<file path="src/rtl/seg7_scan_if.sv">
// Bus between a multiplexed 7-segment display monitor and its consumer.
// The master drives the scanned display lines and reads back the decoded value.
interface seg7_scan_if #(
    parameter int DIGITS = 4
);
    logic [7:0]          seg_n;
    logic [DIGITS-1:0]   an_n;
    logic                err_clr;
    logic [4*DIGITS-1:0] value;
    logic [DIGITS-1:0]   dp;
    logic [DIGITS-1:0]   digit_valid;
    logic                frame_valid;
    logic                err_flag;
    logic [2:0]          err_digit;

    modport master (
        output seg_n, an_n, err_clr,
        input  value, dp, digit_valid, frame_valid, err_flag, err_digit
    );

    modport slave (
        input  seg_n, an_n, err_clr,
        output value, dp, digit_valid, frame_valid, err_flag, err_digit
    );
endinterface

</file>
<file path="src/rtl/seg7_scan_reader.sv">
// Reads a multiplexed active-low 7-segment bus back into hex nibbles: waits for a
// stable one-hot anode slot, decodes the glyph and tracks frame completion and errors.
module seg7_scan_reader #(
    parameter int DIGITS     = 4,
    parameter int STABLE_CYC = 4
) (
    input logic        clk,
    input logic        rst_n,
    seg7_scan_if.slave bus
);
    localparam int         W       = DIGITS + 8;
    localparam logic [7:0] CNT_MAX = 8'(STABLE_CYC - 1);

    localparam logic [1:0] WAIT_SEL = 2'd0;
    localparam logic [1:0] QUAL     = 2'd1;
    localparam logic [1:0] CAPTURE  = 2'd2;
    localparam logic [1:0] HOLD     = 2'd3;

    // Returns {illegal, legal, nibble}; blank and illegal glyphs both yield nibble 0.
    function automatic logic [5:0] decode(input logic [6:0] x);
        case (x)
            7'h3F:   decode = {2'b01, 4'h0};
            7'h06:   decode = {2'b01, 4'h1};
            7'h5B:   decode = {2'b01, 4'h2};
            7'h4F:   decode = {2'b01, 4'h3};
            7'h66:   decode = {2'b01, 4'h4};
            7'h6D:   decode = {2'b01, 4'h5};
            7'h7D:   decode = {2'b01, 4'h6};
            7'h07:   decode = {2'b01, 4'h7};
            7'h7F:   decode = {2'b01, 4'h8};
            7'h6F:   decode = {2'b01, 4'h9};
            7'h77:   decode = {2'b01, 4'hA};
            7'h7C:   decode = {2'b01, 4'hB};
            7'h39:   decode = {2'b01, 4'hC};
            7'h5E:   decode = {2'b01, 4'hD};
            7'h79:   decode = {2'b01, 4'hE};
            7'h71:   decode = {2'b01, 4'hF};
            7'h00:   decode = {2'b00, 4'h0};
            default: decode = {2'b10, 4'h0};
        endcase
    endfunction

    function automatic logic [7:0] cnt_sat_inc(input logic [7:0] c);
        return (c == CNT_MAX) ? c : c + 8'd1;
    endfunction

    logic [W-1:0]        in_d;
    logic [W-1:0]        in_q;
    logic [W-1:0]        held_q;
    logic [7:0]          cnt;
    logic [1:0]          state;
    logic [DIGITS-1:0]   capture_mask;
    logic [DIGITS-1:0]   mask_next;
    logic [DIGITS-1:0]   sel;
    logic                sel_onehot;
    logic [2:0]          sel_idx;
    logic                fresh;
    logic                capture;
    logic [5:0]          glyph;

    logic [4*DIGITS-1:0] value_r;
    logic [DIGITS-1:0]   dp_r;
    logic [DIGITS-1:0]   digit_valid_r;
    logic                frame_valid_r;
    logic                err_flag_r;
    logic [2:0]          err_digit_r;

    assign in_d       = {bus.an_n, bus.seg_n};
    assign sel        = ~in_q[W-1:8];
    assign sel_onehot = (sel != '0) && ((sel & (sel - DIGITS'(1))) == '0);
    assign fresh      = (cnt == 8'd0);
    assign capture    = (state == QUAL) && !fresh && (cnt == CNT_MAX);
    assign glyph      = decode(~in_q[6:0]);
    assign mask_next  = capture_mask | sel;

    always_comb begin
        sel_idx = '0;
        for (int i = 0; i < DIGITS; i++) begin
            if (sel[i]) sel_idx = 3'(i);
        end
    end

    // Input sample and stability counter: cnt counts how long in_q has been unchanged.
    always_ff @(posedge clk or negedge rst_n) begin
        if (!rst_n) begin
            in_q <= '0;
            cnt  <= '0;
        end else begin
            in_q <= in_d;
            cnt  <= (in_d != in_q) ? 8'd0 : cnt_sat_inc(cnt);
        end
    end

    // Slot FSM; the digit write happens on the edge that enters CAPTURE.
    always_ff @(posedge clk or negedge rst_n) begin
        if (!rst_n) begin
            state  <= WAIT_SEL;
            held_q <= '0;
        end else begin
            case (state)
                WAIT_SEL: if (sel_onehot) state <= QUAL;
                QUAL: begin
                    if (fresh) begin
                        if (!sel_onehot) state <= WAIT_SEL;
                    end else if (cnt == CNT_MAX) begin
                        state  <= CAPTURE;
                        held_q <= in_q;
                    end
                end
                CAPTURE: state <= HOLD;
                default: begin
                    // Compare against the captured slot so a change during CAPTURE is not missed.
                    if (in_q != held_q) state <= sel_onehot ? QUAL : WAIT_SEL;
                end
            endcase
        end
    end

    // Output registers, frame tracking and sticky error.
    always_ff @(posedge clk or negedge rst_n) begin
        if (!rst_n) begin
            value_r       <= '0;
            dp_r          <= '0;
            digit_valid_r <= '0;
            frame_valid_r <= 1'b0;
            capture_mask  <= '0;
            err_flag_r    <= 1'b0;
            err_digit_r   <= '0;
        end else begin
            frame_valid_r <= 1'b0;
            if (capture) begin
                for (int i = 0; i < DIGITS; i++) begin
                    if (sel[i]) begin
                        value_r[4*i +: 4] <= glyph[3:0];
                        digit_valid_r[i]  <= glyph[4];
                        dp_r[i]           <= ~in_q[7];
                    end
                end
                if (mask_next == '1) begin
                    frame_valid_r <= 1'b1;
                    capture_mask  <= '0;
                end else begin
                    capture_mask  <= mask_next;
                end
            end
            if (capture && glyph[5]) begin
                err_flag_r  <= 1'b1;
                err_digit_r <= sel_idx;
            end else if (bus.err_clr) begin
                err_flag_r  <= 1'b0;
            end
        end
    end

    assign bus.value       = value_r;
    assign bus.dp          = dp_r;
    assign bus.digit_valid = digit_valid_r;
    assign bus.frame_valid = frame_valid_r;
    assign bus.err_flag    = err_flag_r;
    assign bus.err_digit   = err_digit_r;
endmodule

</file>
<file path="src/flat_wrapper.sv">
// flat-port wrapper written by rule: the top's interface ports become plain ports
module seg7_scan_reader_flat 
#(
    parameter int DIGITS     = 4,
    parameter int STABLE_CYC = 4
)
  (clk, rst_n, bus_seg_n, bus_an_n, bus_err_clr, bus_value, bus_dp, bus_digit_valid, bus_frame_valid, bus_err_flag, bus_err_digit);
  seg7_scan_if #(.DIGITS(DIGITS)) bus_i ();
  input logic clk;
  input logic rst_n;
  input wire logic [$bits(bus_i.seg_n)-1:0] bus_seg_n;
  input wire logic [$bits(bus_i.an_n)-1:0] bus_an_n;
  input wire logic [$bits(bus_i.err_clr)-1:0] bus_err_clr;
  output wire logic [$bits(bus_i.value)-1:0] bus_value;
  output wire logic [$bits(bus_i.dp)-1:0] bus_dp;
  output wire logic [$bits(bus_i.digit_valid)-1:0] bus_digit_valid;
  output wire logic [$bits(bus_i.frame_valid)-1:0] bus_frame_valid;
  output wire logic [$bits(bus_i.err_flag)-1:0] bus_err_flag;
  output wire logic [$bits(bus_i.err_digit)-1:0] bus_err_digit;
  assign bus_i.seg_n = bus_seg_n;
  assign bus_i.an_n = bus_an_n;
  assign bus_i.err_clr = bus_err_clr;
  assign bus_value = bus_i.value;
  assign bus_dp = bus_i.dp;
  assign bus_digit_valid = bus_i.digit_valid;
  assign bus_frame_valid = bus_i.frame_valid;
  assign bus_err_flag = bus_i.err_flag;
  assign bus_err_digit = bus_i.err_digit;
  seg7_scan_reader #(.DIGITS(DIGITS), .STABLE_CYC(STABLE_CYC)) u_core (.clk(clk), .rst_n(rst_n), .bus(bus_i));
endmodule
</file>
<file path="config.mk">
export PLATFORM = ihp-sg13g2
export DESIGN_NAME = seg7_scan_reader_flat
export DESIGN_NICKNAME = d
export VERILOG_FILES = /design/src/rtl/seg7_scan_if.sv /design/src/rtl/seg7_scan_reader.sv /design/src/flat_wrapper.sv
export SDC_FILE = /design/constraint.sdc
export NUM_CORES = 1
export LEC_CHECK = 0
export BUFFER_PORTS_ARGS = -buffer_cell sg13g2_buf_2
export CAP_MARGIN = 10
export CORE_MARGIN = 22
export CORE_UTILIZATION = 51
export CTS_BUF_LIST = sg13g2_buf_16
export CTS_CLUSTER_DIAMETER = 80
export DETAILED_ROUTE_END_ITERATION = 12
export PLACE_DENSITY = 0.75
export SYNTH_ARGS = -nofsm -noshare
export SYNTH_HDL_FRONTEND = slang
export SYNTH_SLANG_ARGS = --single-unit
export TNS_END_PERCENT = 100
</file>
<file path="constraint.sdc">
create_clock -name clk -period 1.3 [get_ports clk]
set_clock_uncertainty 0.05 [all_clocks]
set_input_delay 0.065 -clock clk [delete_from_list [all_inputs] [get_ports clk]]
set_output_delay 0.065 -clock clk [all_outputs]
set_load 0.03 [all_outputs]
</file>
## Word-level counts from Yosys, hierarchy flattened

Index checks and enable logic that the tools add are counted.

| cells by class | value |
|---|---|
| reduce and logical (&&, ||, !) cells | 18 |
| bitwise logic cells | 6 |
| add/subtract/negate cells | 2 |
| mux-type cells | 18 |
| eq/ne operators | 26 |

Operators with widths:

| cell | number |
|---|---|
| 6-bit case mux with 17 select lines | 1 |
| 7-bit == test (second input constant) | 12 |
| 12-bit != test | 2 |
| 8-bit two-way mux | 2 |
| 7-bit by 3-bit == test with 1-bit output (second input constant) | 2 |
| 7-bit by 6-bit == test with 1-bit output (second input constant) | 2 |
| 2-bit two-way mux | 7 |
| 8-bit by 1-bit adder with 8-bit output (second input constant) | 1 |
| 8-bit by 2-bit == test with 1-bit output (second input constant) | 1 |
| 8-bit zero test | 1 |
| 2-bit AND reduction | 4 |
| 4-bit nonzero test | 2 |
| 7-bit zero test | 1 |
| 7-bit inverter | 1 |
| 1-bit two-way mux | 6 |
| 2-bit case mux with 3 select lines | 1 |
| 4-bit bitwise AND | 1 |
| 4-bit == test (second input constant) | 1 |
| 1-bit logical AND | 4 |
| 4-bit zero test | 1 |
| 4-bit two-way mux | 1 |
| 4-bit inverter | 1 |
| 4-bit bitwise OR | 1 |
| 4-bit AND reduction | 1 |
| other kinds (12) | 13 |

| storage, ports and cells | value |
|---|---|
| input bits | 15 |
| register bits after elaboration | 67 |
| word-level logic and storage cells | 90 |
| output and inout port bits | 29 |

## Longest topological paths before layout

Gate-level depths: netlist (run 1).

| depth | value |
|---|---|
| depth in word-level cells | 8 |
| gate-level depth with buffers | 8 |
| mapped depth without buffers | 6 |

## Worst setup path before layout (run 1)

OpenSTA, ideal clock, no wires.

| path | value |
|---|---|
| kind | reg-to-reg |
| from | register u_core.cnt[4] |
| to | register u_core.err_digit_r[0] (netlist: u_core.bus.err_digit[0]) |
| setup slack | -0.096 ns |
| arrival | 1.226 ns |
| library setup time | 0.119 ns |
| required time | 1.131 ns |
| buffers on the path | 1 |
| cell stages (with the launch flop) | 8 |
| period minus slack after synthesis | 1.396 ns |
| cells stage by stage | dfrbpq_1 -> or4_1 -> nor3_2 -> nand3_1 -> buf_4 -> nor2_2 -> nand3_1 -> mux2_1 |

| between the ends | value |
|---|---|
| word-level cells in the longest chain between the ends | 5 |
| elaborated cells between the ends (all ways) | 6 |

RTL lines:

| element | RTL line | source |
|---|---|---|
| start, declared | seg7_scan_reader.sv:50 | `logic [7:0] cnt;` |
| start signal, assigned | seg7_scan_reader.sv:90 | `cnt <= (in_d != in_q) ? 8'd0 : cnt_sat_inc(cnt);` |
| 8-bit zero test | seg7_scan_reader.sv:71 | `assign fresh = (cnt == 8'd0);` |
| 1-bit zero test | seg7_scan_reader.sv:72 | `assign capture = (state == QUAL) && !fresh && (cnt == CNT_MAX);` |
| 1-bit logical AND | seg7_scan_reader.sv:72 |  |
| 1-bit logical AND * | seg7_scan_reader.sv:72 |  |
| 1-bit logical AND * | seg7_scan_reader.sv:146 | `if (capture && glyph[5]) begin` |
| end signal, assigned | seg7_scan_reader.sv:148 | `err_digit_r <= sel_idx;` |
| end, declared | seg7_scan_reader.sv:66 | `logic [2:0] err_digit_r;` |

Every way passes the cells marked *; elsewhere a longest branch is shown, timed or not.
A chain may end at the register's enable or synchronous reset.

## Final worst setup path (run 1)

| path | value |
|---|---|
| from | register u_core.in_q[6] |
| to | register u_core.err_digit_r[1] (netlist: u_core.bus.err_digit[1]) |

| between the ends | value |
|---|---|
| word-level cells in the longest chain between the ends | 4 |
| elaborated cells between the ends (all ways) | 20 |

RTL lines:

| element | RTL line | source |
|---|---|---|
| start, declared | seg7_scan_reader.sv:48 | `logic [W-1:0] in_q;` |
| start signal, assigned | seg7_scan_reader.sv:89 | `in_q <= in_d;` |
| 7-bit inverter * | seg7_scan_reader.sv:73 | `assign glyph = decode(~in_q[6:0]);` |
| 7-bit == test, or another cell as far along | seg7_scan_reader.sv:21 | `case (x)` |
| 6-bit case mux with 17 select lines * | seg7_scan_reader.sv:21 |  |
| 1-bit logical AND * | seg7_scan_reader.sv:146 |  |

Marked as above.

==> results of run 1 <==
synth_stat cells, types with 2 or more instances:
cell      number
xor2_1        16
nor2_1        27
and2_1         8
or2_1          4
xnor2_1       15
and4_1         2
nand3_1        8
nor3_2         2
nand2b_1       2
nor2b_1        9
inv_1         12
mux2_1        11
dfrbpq_1      66
nor4_1         5
nand2_1       34
buf_1         18
a21oi_1       16
a22oi_1        7
nor3_1         4
o21ai_1       34
nand4_1       10
worst max path at each step:
stage / cells after the start / endpoint / slack [ns] / start
5_1_grt: 7 / u_core.bus.err_digit[0] / -0.06 / u_core.cnt[4]
3_5_place_dp: 6 / u_core.cnt[1] / -0.01 / u_core.in_q[3]
6_report: 7 / u_core.bus.err_digit[1] / 0.03 / u_core.in_q[6]
4_1_cts: 6 / u_core.cnt[1] / 0.003 / u_core.in_q[3]
3_3_place_gp: 6 / u_core.cnt[1] / 0.04 / u_core.in_q[3]
2_1_floorplan: 7 / u_core.bus.err_digit[0] / -0.09 / u_core.cnt[4]
through the flow:
step | power (µW) | worst slack (ns) | hold WS, ns
floorplan | 2890 | -0.0887 | 0.0472
global placement | 2970 | 0.0394 | 0.116
detailed placement | 2970 | -0.0110 | 0.117
CTS | 5670 | 0.00312 | 0.128
global route | 5770 | -0.0578 | 0.139
finish | 5650 | 0.0256 | 0.141
state kept, by name, indices dropped and copies added, names as in the netlist:
| signal | cells |
|---|---|
| u_core.held_q | 12 |
| u_core.state | 2 |
| u_core.bus.frame_valid | 1 |
| u_core.capture_mask | 4 |
| u_core.bus.dp | 4 |
| u_core.bus.value | 16 |
| u_core.in_q | 12 |
| u_core.cnt | 8 |
| u_core.bus.digit_valid | 4 |
| u_core.bus.err_digit | 2 |
| u_core.bus.err_flag | 1 |
cells by family (layout without fill, tap and decap cells):
kind of cell / after synthesis / count (layout) / synth area share, %
DFF: 66 / 66 / 57.1
other: 1 / 1 / 0.128
xor gates and xnor gates: 31 / 31 / 7.94
and+or+nand+nor: 117 / 117 / 17.8
AOI/OAI and AO/OA: 58 / 58 / 9.61
muxes: 11 / 11 / 3.52
buffers and inverters: 32 / 149 / 3.88
per-layer routing:
metal	part of all wire (%)	track usage (%)	vias to the layer above
Metal1	-	-	1347
Metal2	52	18.3	1189
Metal4	3.2	0.105	0
Metal3	45	10.9	73
Metal5	0	0	-
critical path, stage by stage (launching register included):
cell	delay (ns)
dfrbpq_2	0.22
buf_1	0.13
nor2b_1	0.15
nand2_1	0.11
o21ai_1	0.14
a21oi_2	0.09
nand3_1	0.09
mux2_1	0.17
power groups by stage:
| stage | registers [µW] | logic (µW) | clock network, µW |
|---|---|---|---|
| 4_1_cts | 2780 | 192 | 2690 |
| 3_3_place_gp | 2800 | 164 | 0 |
| 3_5_place_dp | 2800 | 166 | 0 |
| 6_report | 2790 | 199 | 2670 |
| 5_1_grt | 2790 | 216 | 2770 |
| 2_1_floorplan | 2790 | 101 | 0 |
final cells by class:
cell class	count	area, µm²
fillers	477	3230
clock inverters	14	76.2
flip-flops and latches	66	3240
tie cells	1	7.26
multi-input cells	217	2280
inverters	12	65.3
repair buffers	106	1060
clock buffers	17	771
what timing repair did:
item,CTS,global route
setup endpoints to repair,1,33
endpoints found under the hold margin,13,0
hold buffers,13,0
pin swaps,0,2
cloned,0,0
setup buffers,0,2
gates resized for setup,1,21
==> run summary, run 1 <==
Outcome -> complete, but fails checks
Failing checks -> fanout limit
Overflow after GRT -> 0
Clock transition at path regs -> 0.02 ns
Clock sinks -> 66
Dominant cells by area after synthesis -> dfrbpq_1 (57%), o21ai_1 (5.4%), nand2_1 (4.4%)
Drt first-iter violations -> 234
Yosys warns -> 1
I/O Pins -> 44
Wire per inst -> 25.4 µm
Worst-path fanout max -> 8
Num CTS Buffers -> 17
Die Width -> 149 µm
# rows -> 27
GP Congestion -> 0.514
First-pass GRT wire length -> 17.2 mm
Worst R2R Start -> u_core.in_q[6]
Power density cells -> 754 nW/µm²
Post-DP Area -> 6310 µm²
Slew headroom -> 89.9%
Share of cells above drive strength 1 -> 21.7%
Starting Density -> 52.8%
Post-Place Cells -> 387
R2r setup slk -> 0.03 ns
Clock share of power -> 47.2%
Clock latency on the worst-skew pair -> 0.21 ns
Metal4 routed WL -> 355 µm
Data arrival, critical path -> 1.32 ns
Metal3 Routed Length -> 4.91 mm
Leak -> 0.262 µW
P_sw -> 887 µW
Die H -> 149 µm
Initial antenna violation count -> 0
Setup_tns -> 0 ns
Least-Margin Pin Slew -> 0.252 ns
Antenna-violating nets left -> 0
Power share of the combinational group -> 3.5%
Final instance area -> 7500 µm²
Commonest non-fill, non-tap cell in the layout -> dfrbpq_1
Synth area leader -> dfrbpq_1
Max Cap Viol -> 0
Final setup viols -> 0
Cells after Synth -> 316
Post-synthesis register bit count -> 66
CTS tree -> built
Area growth syn-to-layout -> 32.4%
Layout Utilization -> 69.9%
Max-fanout violation count -> 1
Vias after detailed routing -> 2,609
Gr usage total -> 7.10%
Seq pwr share -> 49.3%
Yosys cell types -> 27
N_diodes -> 0
R2R cell count -> 7
Cell Int Power -> 4770 µW
CP endpoint kind -> flop
Die area -> 22,300 µm²
DPL Wire Length -> 7.88 mm
Min cycle time layout -> 1.27 ns
Fin crit share -> 98.0%
H-tree depth -> 4
Pre-antenna DRT Iters -> 4
Number of non-filler instances in the completed layout -> 433
Synthesized area -> 5660 µm²
Register area share after synthesis -> 57.1%
Core ar. -> 10,700 µm²
Port Buffers -> 42
Tap cells -> 0
Final Hold Fails -> 0
Worst min path class -> input port to asynchronous set/reset pin
WP data required -> 1.34 ns
Final WL -> 11.0 mm
Vias in the first global route -> 2,675
Achievable frequency -> 0.785 GHz
Reg-to-reg endpoint -> u_core.bus.err_digit[1]
RSZ-0062 raised after global routing -> yes
Root Driver -> buf_16
Detailed-route vias per instance -> 6.03
Sw Share -> 15.7%
Worst IR Drop VDD -> 7.84 mV
Avg Synthesized Cell Area -> 17.9 µm²
Top_reg_cell synth -> dfrbpq_1
Final Slew Violations -> 0
Nets@finish -> 436
Startpoint Class -> flop
Synthesized Nets -> 331
Largest net degree at the start of global routing -> 17
Yosys top cell area share -> 57.1%
Drt drc -> 0
Most frequent cells in the layout -> dfrbpq_1 (62), buf_2 (50), buf_1 (37)
CTS Buffer Depth -> 2
Kind of critical path -> flop to flop
Metal2 Routed Length -> 5.72 mm
Note: power is estimated with default switching activity, not from simulation.
==> run 2, diff against run 1 <==
--- a/config.mk
+++ b/config.mk
@@ -8,11 +8,11 @@
 export BUFFER_PORTS_ARGS = -buffer_cell sg13g2_buf_2
 export CAP_MARGIN = 10
 export CORE_MARGIN = 22
-export CORE_UTILIZATION = 51
+export CORE_UTILIZATION = 60
 export CTS_BUF_LIST = sg13g2_buf_16
 export CTS_CLUSTER_DIAMETER = 80
 export DETAILED_ROUTE_END_ITERATION = 12
-export PLACE_DENSITY = 0.75
+export PLACE_DENSITY = 0.83
 export SYNTH_ARGS = -nofsm -noshare
 export SYNTH_HDL_FRONTEND = slang
 export SYNTH_SLANG_ARGS = --single-unit
==> constraint.sdc (replaced) <==
create_clock -name clk -period 1.6 [get_ports clk]
set_clock_uncertainty 0.05 [all_clocks]
set_input_delay 0.08 -clock clk [delete_from_list [all_inputs] [get_ports clk]]
set_output_delay 0.08 -clock clk [all_outputs]
set_load 0.03 [all_outputs]
==> run 2 against run 1 <==
  * The flow still finishes with violations (fanout limit)
  * Power down 19%
  * Sequential share of layout area up 1.6 points
  * Core utilization up 8.9 points
  * Final area down 3.8%
  * Sequential power down 19%
  * First-iteration DRC count down 30%
  * Register-to-register slack better by 0.08 ns
  * Critical path type unchanged
  * Highest routed layer unchanged
==> run summary, run 2 (synthesis results as in run 1) <==
Achievable frequency -> 0.668 GHz (was 0.785 GHz)
Final setup viols -> 0 (unchanged)
Root Driver -> buf_16 (unchanged)
CTS Buffer Depth -> 2 (unchanged)
Number of non-filler instances in the completed layout -> 417 (was 433)
Kind of critical path -> flop to flop (unchanged)
Drt first-iter violations -> 163 (was 234)
Startpoint Class -> flop (unchanged)
Commonest non-fill, non-tap cell in the layout -> dfrbpq_1 (unchanged)
N_diodes -> 0 (unchanged)
Slew headroom -> 79.9% (was 89.9%)
Wire per inst -> 25.6 µm (was 25.4 µm)
First-pass GRT wire length -> 17.3 mm (was 17.2 mm)
Detailed-route vias per instance -> 6.14 (was 6.03)
Area growth syn-to-layout -> 27.4% (was 32.4%)
Vias in the first global route -> 2,653 (was 2,675)
Setup_tns -> 0 ns (unchanged)
Data arrival, critical path -> 1.53 ns (was 1.32 ns)
DPL Wire Length -> 7.85 mm (was 7.88 mm)
Post-Place Cells -> 372 (was 387)
Num CTS Buffers -> 17 (unchanged)
Worst IR Drop VDD -> 4.89 mV (was 7.84 mV)
Share of cells above drive strength 1 -> 15.6% (was 21.7%)
Min cycle time layout -> 1.50 ns (was 1.27 ns)
Tap cells -> 0 (unchanged)
Fin crit share -> 93.5% (was 98.0%)
Leak -> 0.180 µW (was 0.262 µW)
Vias after detailed routing -> 2,560 (was 2,609)
Worst min path class -> input port to asynchronous set/reset pin (unchanged)
Most frequent cells in the layout -> dfrbpq_1 (66), buf_2 (44), nand2_1 (34), o21ai_1 (34), buf_1 (32) (was dfrbpq_1 (62), buf_2 (50), buf_1 (37))
Clock sinks -> 66 (unchanged)
CTS tree -> built (unchanged)
Largest net degree at the start of global routing -> 17 (unchanged)
Highest-delay cell along the critical path -> nand3_1 (was dfrbpq_2)
Layout Utilization -> 78.8% (was 69.9%)
Drt drc -> 0 (unchanged)
Outcome -> complete, but fails checks (unchanged)
Clock latency on the worst-skew pair -> 0.21 ns (about the same)
CP endpoint kind -> flop (unchanged)
Die Width -> 141 µm (was 149 µm)
Power density cells -> 632 nW/µm² (was 754 nW/µm²)
Total Power -> 4560 µW (was 5650 µW)
Die area -> 19,900 µm² (was 22,300 µm²)
Initial antenna violation count -> 0 (unchanged)
Gr usage total -> 7.80% (was 7.10%)
Clock transition at path regs -> 0.02 ns (about the same)
Final Hold Fails -> 0 (unchanged)
GP Congestion -> 0.507 (was 0.514)
Crit path top cell by count -> buf_1
Antenna-violating nets left -> 0 (unchanged)
Failing checks -> fanout limit (unchanged)
Starting Density -> 61.8% (was 52.8%)
Worst-path fanout max -> 7 (was 8)
Max-fanout violation count -> 1 (unchanged)
Final WL -> 10.7 mm (was 11.0 mm)
Die H -> 141 µm (was 149 µm)
Port Buffers -> 42 (unchanged)
# rows -> 25 (was 27)
Largest stage delay, worst path -> 0.28 ns (was 0.22 ns)
Max Cap Viol -> 0 (unchanged)
Number of flip-flops under the largest register name -> 16 (unchanged)
I/O Pins -> 44 (unchanged)
Core ar. -> 9160 µm² (was 10,700 µm²)
Final Slew Violations -> 0 (unchanged)
Nets@finish -> 420 (was 436)
H-tree depth -> 4 (unchanged)
RSZ-0062 raised after global routing -> no (was yes)
Least-Margin Pin Slew -> 0.503 ns (was 0.252 ns)
Overflow after GRT -> 0 (unchanged)
Pre-antenna DRT Iters -> 4 (unchanged)
WP data required -> 1.64 ns (was 1.34 ns)
CP Cell Sequence -> or4_1 > nor3_2 > nand3_1 > buf_1 > buf_1 > mux2_1 (was buf_1 > nor2b_1 > nand2_1 > o21ai_1 > a21oi_2 > nand3_1 > mux2_1)
==> run 2: cell types whose count changed in the layout (fill, tap and decap cells not counted), moves of 3 or more <==
cell / before / now
buf_1: 37 / 32
buf_2: 50 / 44
buf_8: 4 / 0
dfrbpq_1: 62 / 66
dfrbpq_2: 4 / 0
nand2_1: 29 / 34
nand2_2: 5 / 0
nor3_1: 1 / 4
nor3_2: 5 / 2
==> run 2: repair_timing <==
item                       in CTS  in global routing
setup buffers                   0                  1
setup endpoints to repair       0                  2
hold buffers                   13                  0
hold endpoints to repair       13                  0
resized for setup               0                  0
==> run 2: final cells by class <==
| cell class | instances | area [µm²] |
|---|---|---|
| clock buffer | 17 | 771 |
| clock inverter | 14 | 76.2 |
| fill | 363 | 1950 |
| inverter | 12 | 65.3 |
| multi-input combinational | 217 | 2200 |
| sequential | 66 | 3230 |
| tie | 1 | 7.26 |
| timing repair buffer | 90 | 858 |
==> run 2: worst paths after layout <==
| check | startpoint | to | slack [ns] | cells after the start |
|---|---|---|---|---|
| min | rst_n | u_core.bus.value[13] | 0.06 | 1 |
| min reg2reg | u_core.bus.dp[0] | u_core.bus.dp[0] | 0.23 | 2 |
| max in group asynchronous | rst_n | u_core.bus.dp[2] | 0.86 | 3 |
| max | u_core.cnt[4] | u_core.held_q[1] | 0.10 | 6 |
| min in group clk | u_core.bus.dp[0] | u_core.bus.dp[0] | 0.23 | 2 |
| max reg2reg | u_core.cnt[4] | u_core.held_q[1] | 0.10 | 6 |
==> run 2: power by group <==
group / internal [µW] / switching, µW / total [µW]
Clock: 1560 / 586 / 2140
Combinational: 70.0 / 88.2 / 158
Sequential: 2240 / 17.0 / 2260
==> run 2: per-layer routing <==
| layer | wire [µm] | vias up | GRT usage (%) |
|---|---|---|---|
| Metal2 | 5590 | 1164 | 20.9 |
| Metal5 | 0 | - | 0 |
| Metal4 | 474 | 0 | 0 |
| Metal3 | 4610 | 82 | 11.5 |
| Metal1 | - | 1314 | - |
==> run 2: stage by stage <==
| stage | instance area (µm²) | hold slack (ns) | worst slack [ns] |
|---|---|---|---|
| after floorplan | 5660 | 0.0622 | 0.204 |
| after global placement | 6140 | 0.131 | 0.116 |
| after detailed placement | 6140 | 0.132 | 0.106 |
| after CTS | 7200 | 0.0477 | 0.0966 |
| after global routing | 7220 | 0.0490 | 0.0167 |
| final | 7220 | 0.0606 | 0.104 |
==> run 2: worst max-delay path, delay by kind of cell, from the launching register on <==
family / cells / cell delay (ns)
mux: 1 / 0.16
flops: 1 / 0.20
buf+inv: 2 / 0.38
simple gates: 3 / 0.59
==> run 3, diff against run 2 <==
--- a/config.mk
+++ b/config.mk
@@ -7,12 +7,14 @@
 export LEC_CHECK = 0
 export BUFFER_PORTS_ARGS = -buffer_cell sg13g2_buf_2
 export CAP_MARGIN = 10
+export CELL_PAD_IN_SITES_DETAIL_PLACEMENT = 1
+export CELL_PAD_IN_SITES_GLOBAL_PLACEMENT = 1
 export CORE_MARGIN = 22
-export CORE_UTILIZATION = 60
+export CORE_UTILIZATION = 50
 export CTS_BUF_LIST = sg13g2_buf_16
 export CTS_CLUSTER_DIAMETER = 80
 export DETAILED_ROUTE_END_ITERATION = 12
-export PLACE_DENSITY = 0.83
+export PLACE_DENSITY = 0.85
 export SYNTH_ARGS = -nofsm -noshare
 export SYNTH_HDL_FRONTEND = slang
 export SYNTH_SLANG_ARGS = --single-unit
==> run 3 against run 2 <==
  * The flow still finishes with violations (fanout limit)
  * Sequential cell count did not move
  * Largest cell class unchanged
  * Largest power group unchanged
  * Clock-buffer cell count did not move
  * Global-route usage barely moved
  * Core utilization fell by 12 points
==> run summary, run 3 (synthesis results as in run 1) <==
Outcome -> complete, but fails checks (unchanged)
Failing checks -> fanout limit (unchanged)
I/O Pins -> 44 (unchanged)
Final Hold Fails -> 0 (unchanged)
Nets@finish -> 419 (was 420)
Final Slew Violations -> 0 (unchanged)
Highest-delay cell along the critical path -> nor4_1 (was nand3_1)
Max Cap Viol -> 0 (unchanged)
RSZ-0062 raised after global routing -> no (unchanged)
Commonest non-fill, non-tap cell in the layout -> dfrbpq_1 (unchanged)
Number of flip-flops under the largest register name -> 16 (unchanged)
Data arrival, critical path -> 1.54 ns (was 1.53 ns)
Most frequent cells in the layout -> dfrbpq_1 (66), buf_2 (44), nand2_1 (34), o21ai_1 (34), buf_1 (32) (unchanged)
Die H -> 150 µm (was 141 µm)
Detailed-route vias per instance -> 6.22 (was 6.14)
Final setup viols -> 0 (unchanged)
Pre-antenna DRT Iters -> 4 (unchanged)
Tap cells -> 0 (unchanged)
Min cycle time layout -> 1.51 ns (was 1.50 ns)
WP data required -> 1.64 ns (about the same)
N_diodes -> 0 (unchanged)
Largest stage delay, worst path -> 0.30 ns (was 0.28 ns)
CP endpoint kind -> flop (unchanged)
Worst-path fanout max -> 7 (unchanged)
Layout filler cell count -> 657 (was 363)
Worst R2R Start -> u_core.in_q[3] (was u_core.cnt[4])
R2R cell count -> 7 (was 6)
First-pass GRT wire length -> 18.9 mm (was 17.3 mm)
Overflow after GRT -> 0 (unchanged)
Largest net degree at the start of global routing -> 17 (unchanged)
CP bufs+invs -> 1 (was 2)
Worst IR Drop VDD -> 6.80 mV (was 4.89 mV)
Num CTS Buffers -> 17 (unchanged)
CTS tree -> built (unchanged)
Power density cells -> 639 nW/µm² (was 632 nW/µm²)
Drt drc -> 0 (unchanged)
Achievable frequency -> 0.664 GHz (was 0.668 GHz)
Fin crit share -> 94.1% (was 93.5%)
Root Driver -> buf_16 (unchanged)
Worst min path class -> input port to asynchronous set/reset pin (unchanged)
DPL Wire Length -> 8.44 mm (was 7.85 mm)
Die area -> 22,600 µm² (was 19,900 µm²)
Core ar. -> 10,800 µm² (was 9160 µm²)
Max-fanout violation count -> 1 (unchanged)
Setup crit end -> u_core.bus.err_digit[0] (was u_core.held_q[1])
Kind of critical path -> flop to flop (unchanged)
Slew headroom -> 85.5% (was 79.9%)
R2r setup slk -> 0.09 ns (was 0.10 ns)
Leak -> 0.238 µW (was 0.180 µW)
Wire per inst -> 29.4 µm (was 25.6 µm)
H-tree depth -> 4 (unchanged)
Dpl ws -> 0.163 ns (was 0.106 ns)
Startpoint Class -> flop (unchanged)
Vias in the first global route -> 2,704 (was 2,653)
Clock transition at path regs -> 0.02 ns (about the same)
Final WL -> 12.2 mm (was 10.7 mm)
Antenna-violating nets left -> 0 (unchanged)
Clock sinks -> 66 (unchanged)
Gr usage total -> 7.81% (was 7.80%)
CTS Buffer Depth -> 2 (unchanged)
Share of cells above drive strength 1 -> 15.6% (about the same)
Reg-to-reg endpoint -> u_core.bus.err_digit[0] (was u_core.held_q[1])
Die Width -> 150 µm (was 141 µm)
Area growth syn-to-layout -> 27.3% (was 27.4%)
Initial antenna violation count -> 0 (unchanged)
Setup_tns -> 0 ns (unchanged)
Setup repair bufs after CTS -> 0 (unchanged)
CP top delay family -> simple AND/OR/NAND/NOR gates (unchanged)
Final worst setup slack -> 0.0942 ns (was 0.104 ns)
Starting Density -> 52.3% (was 61.8%)
Critical path origin -> u_core.in_q[3] (was u_core.cnt[4])
Port Buffers -> 42 (unchanged)
Least-Margin Pin Slew -> 0.363 ns (was 0.503 ns)
CP Cell Sequence -> buf_1 > nor2b_1 > a22oi_1 > nor4_1 > nor3_2 > nand3_1 > mux2_1 (was or4_1 > nor3_2 > nand3_1 > buf_1 > buf_1 > mux2_1)
Clock latency on the worst-skew pair -> 0.21 ns (about the same)
Vias after detailed routing -> 2,587 (was 2,560)
Critical path depth in cells -> 7 (was 6)
Drt first-iter violations -> 168 (was 163)
GP Congestion -> 0.499 (was 0.507)
# rows -> 27 (was 25)
[run 3: per-layer routing]
| metal | routed length [µm] | track usage [%] |
|---|---|---|
| Metal3 | 5140 | 11.4 |
| Metal2 | 6820 | 21.0 |
| Metal5 | 0 | 0 |
| Metal4 | 270 | 0 |
[run 3: how the worst min path moves through the flow]
stage / startpoint / end / slack, ns
finish: rst_n / u_core.cnt[1] / 0.07
global route: rst_n / u_core.cnt[1] / 0.05
detailed placement: bus_seg_n[0] / u_core.in_q[0] / 0.13
CTS: rst_n / u_core.cnt[1] / 0.06
floorplan: bus_seg_n[0] / u_core.in_q[0] / 0.06
global placement: bus_seg_n[4] / u_core.in_q[4] / 0.13
[run 3: where the power goes]
group	switching [µW]	internal, µW	total [µW]
sequential	18.3	2240	2260
combinational	92.3	70.6	163
clock	629	1560	2190
total	739	3870	4610
[run 3: metrics by stage]
step	hold WS (ns)	util (%)	area, µm²	total power, µW	std cells
2_1_floorplan	0.0622	-	5660	2350	316
3_3_place_gp	0.132	56.7	6140	2410	372
3_5_place_dp	0.133	56.7	6140	2410	372
4_1_cts	0.0578	66.5	7200	4620	416
5_1_grt	0.0546	66.6	7210	4720	416
6_report	0.0680	66.6	7210	4610	416
[run 3: area by class of cell]
cell class	count	area, µm²	share of cell area [%]
sequential	66	3230	44.8
multi-input combinational	217	2220	30.7
timing repair buffer	89	844	11.7
clock buffer	17	771	10.7
clock inverter	14	76.2	1.06
inverter	12	65.3	0.906
tie	1	7.26	0.101
[run 3: what timing repair did]
action                     CTS  global route
resized for setup            0             1
hold endpoints to repair    13             0
setup endpoints to repair    0             1
hold buffers                13             0
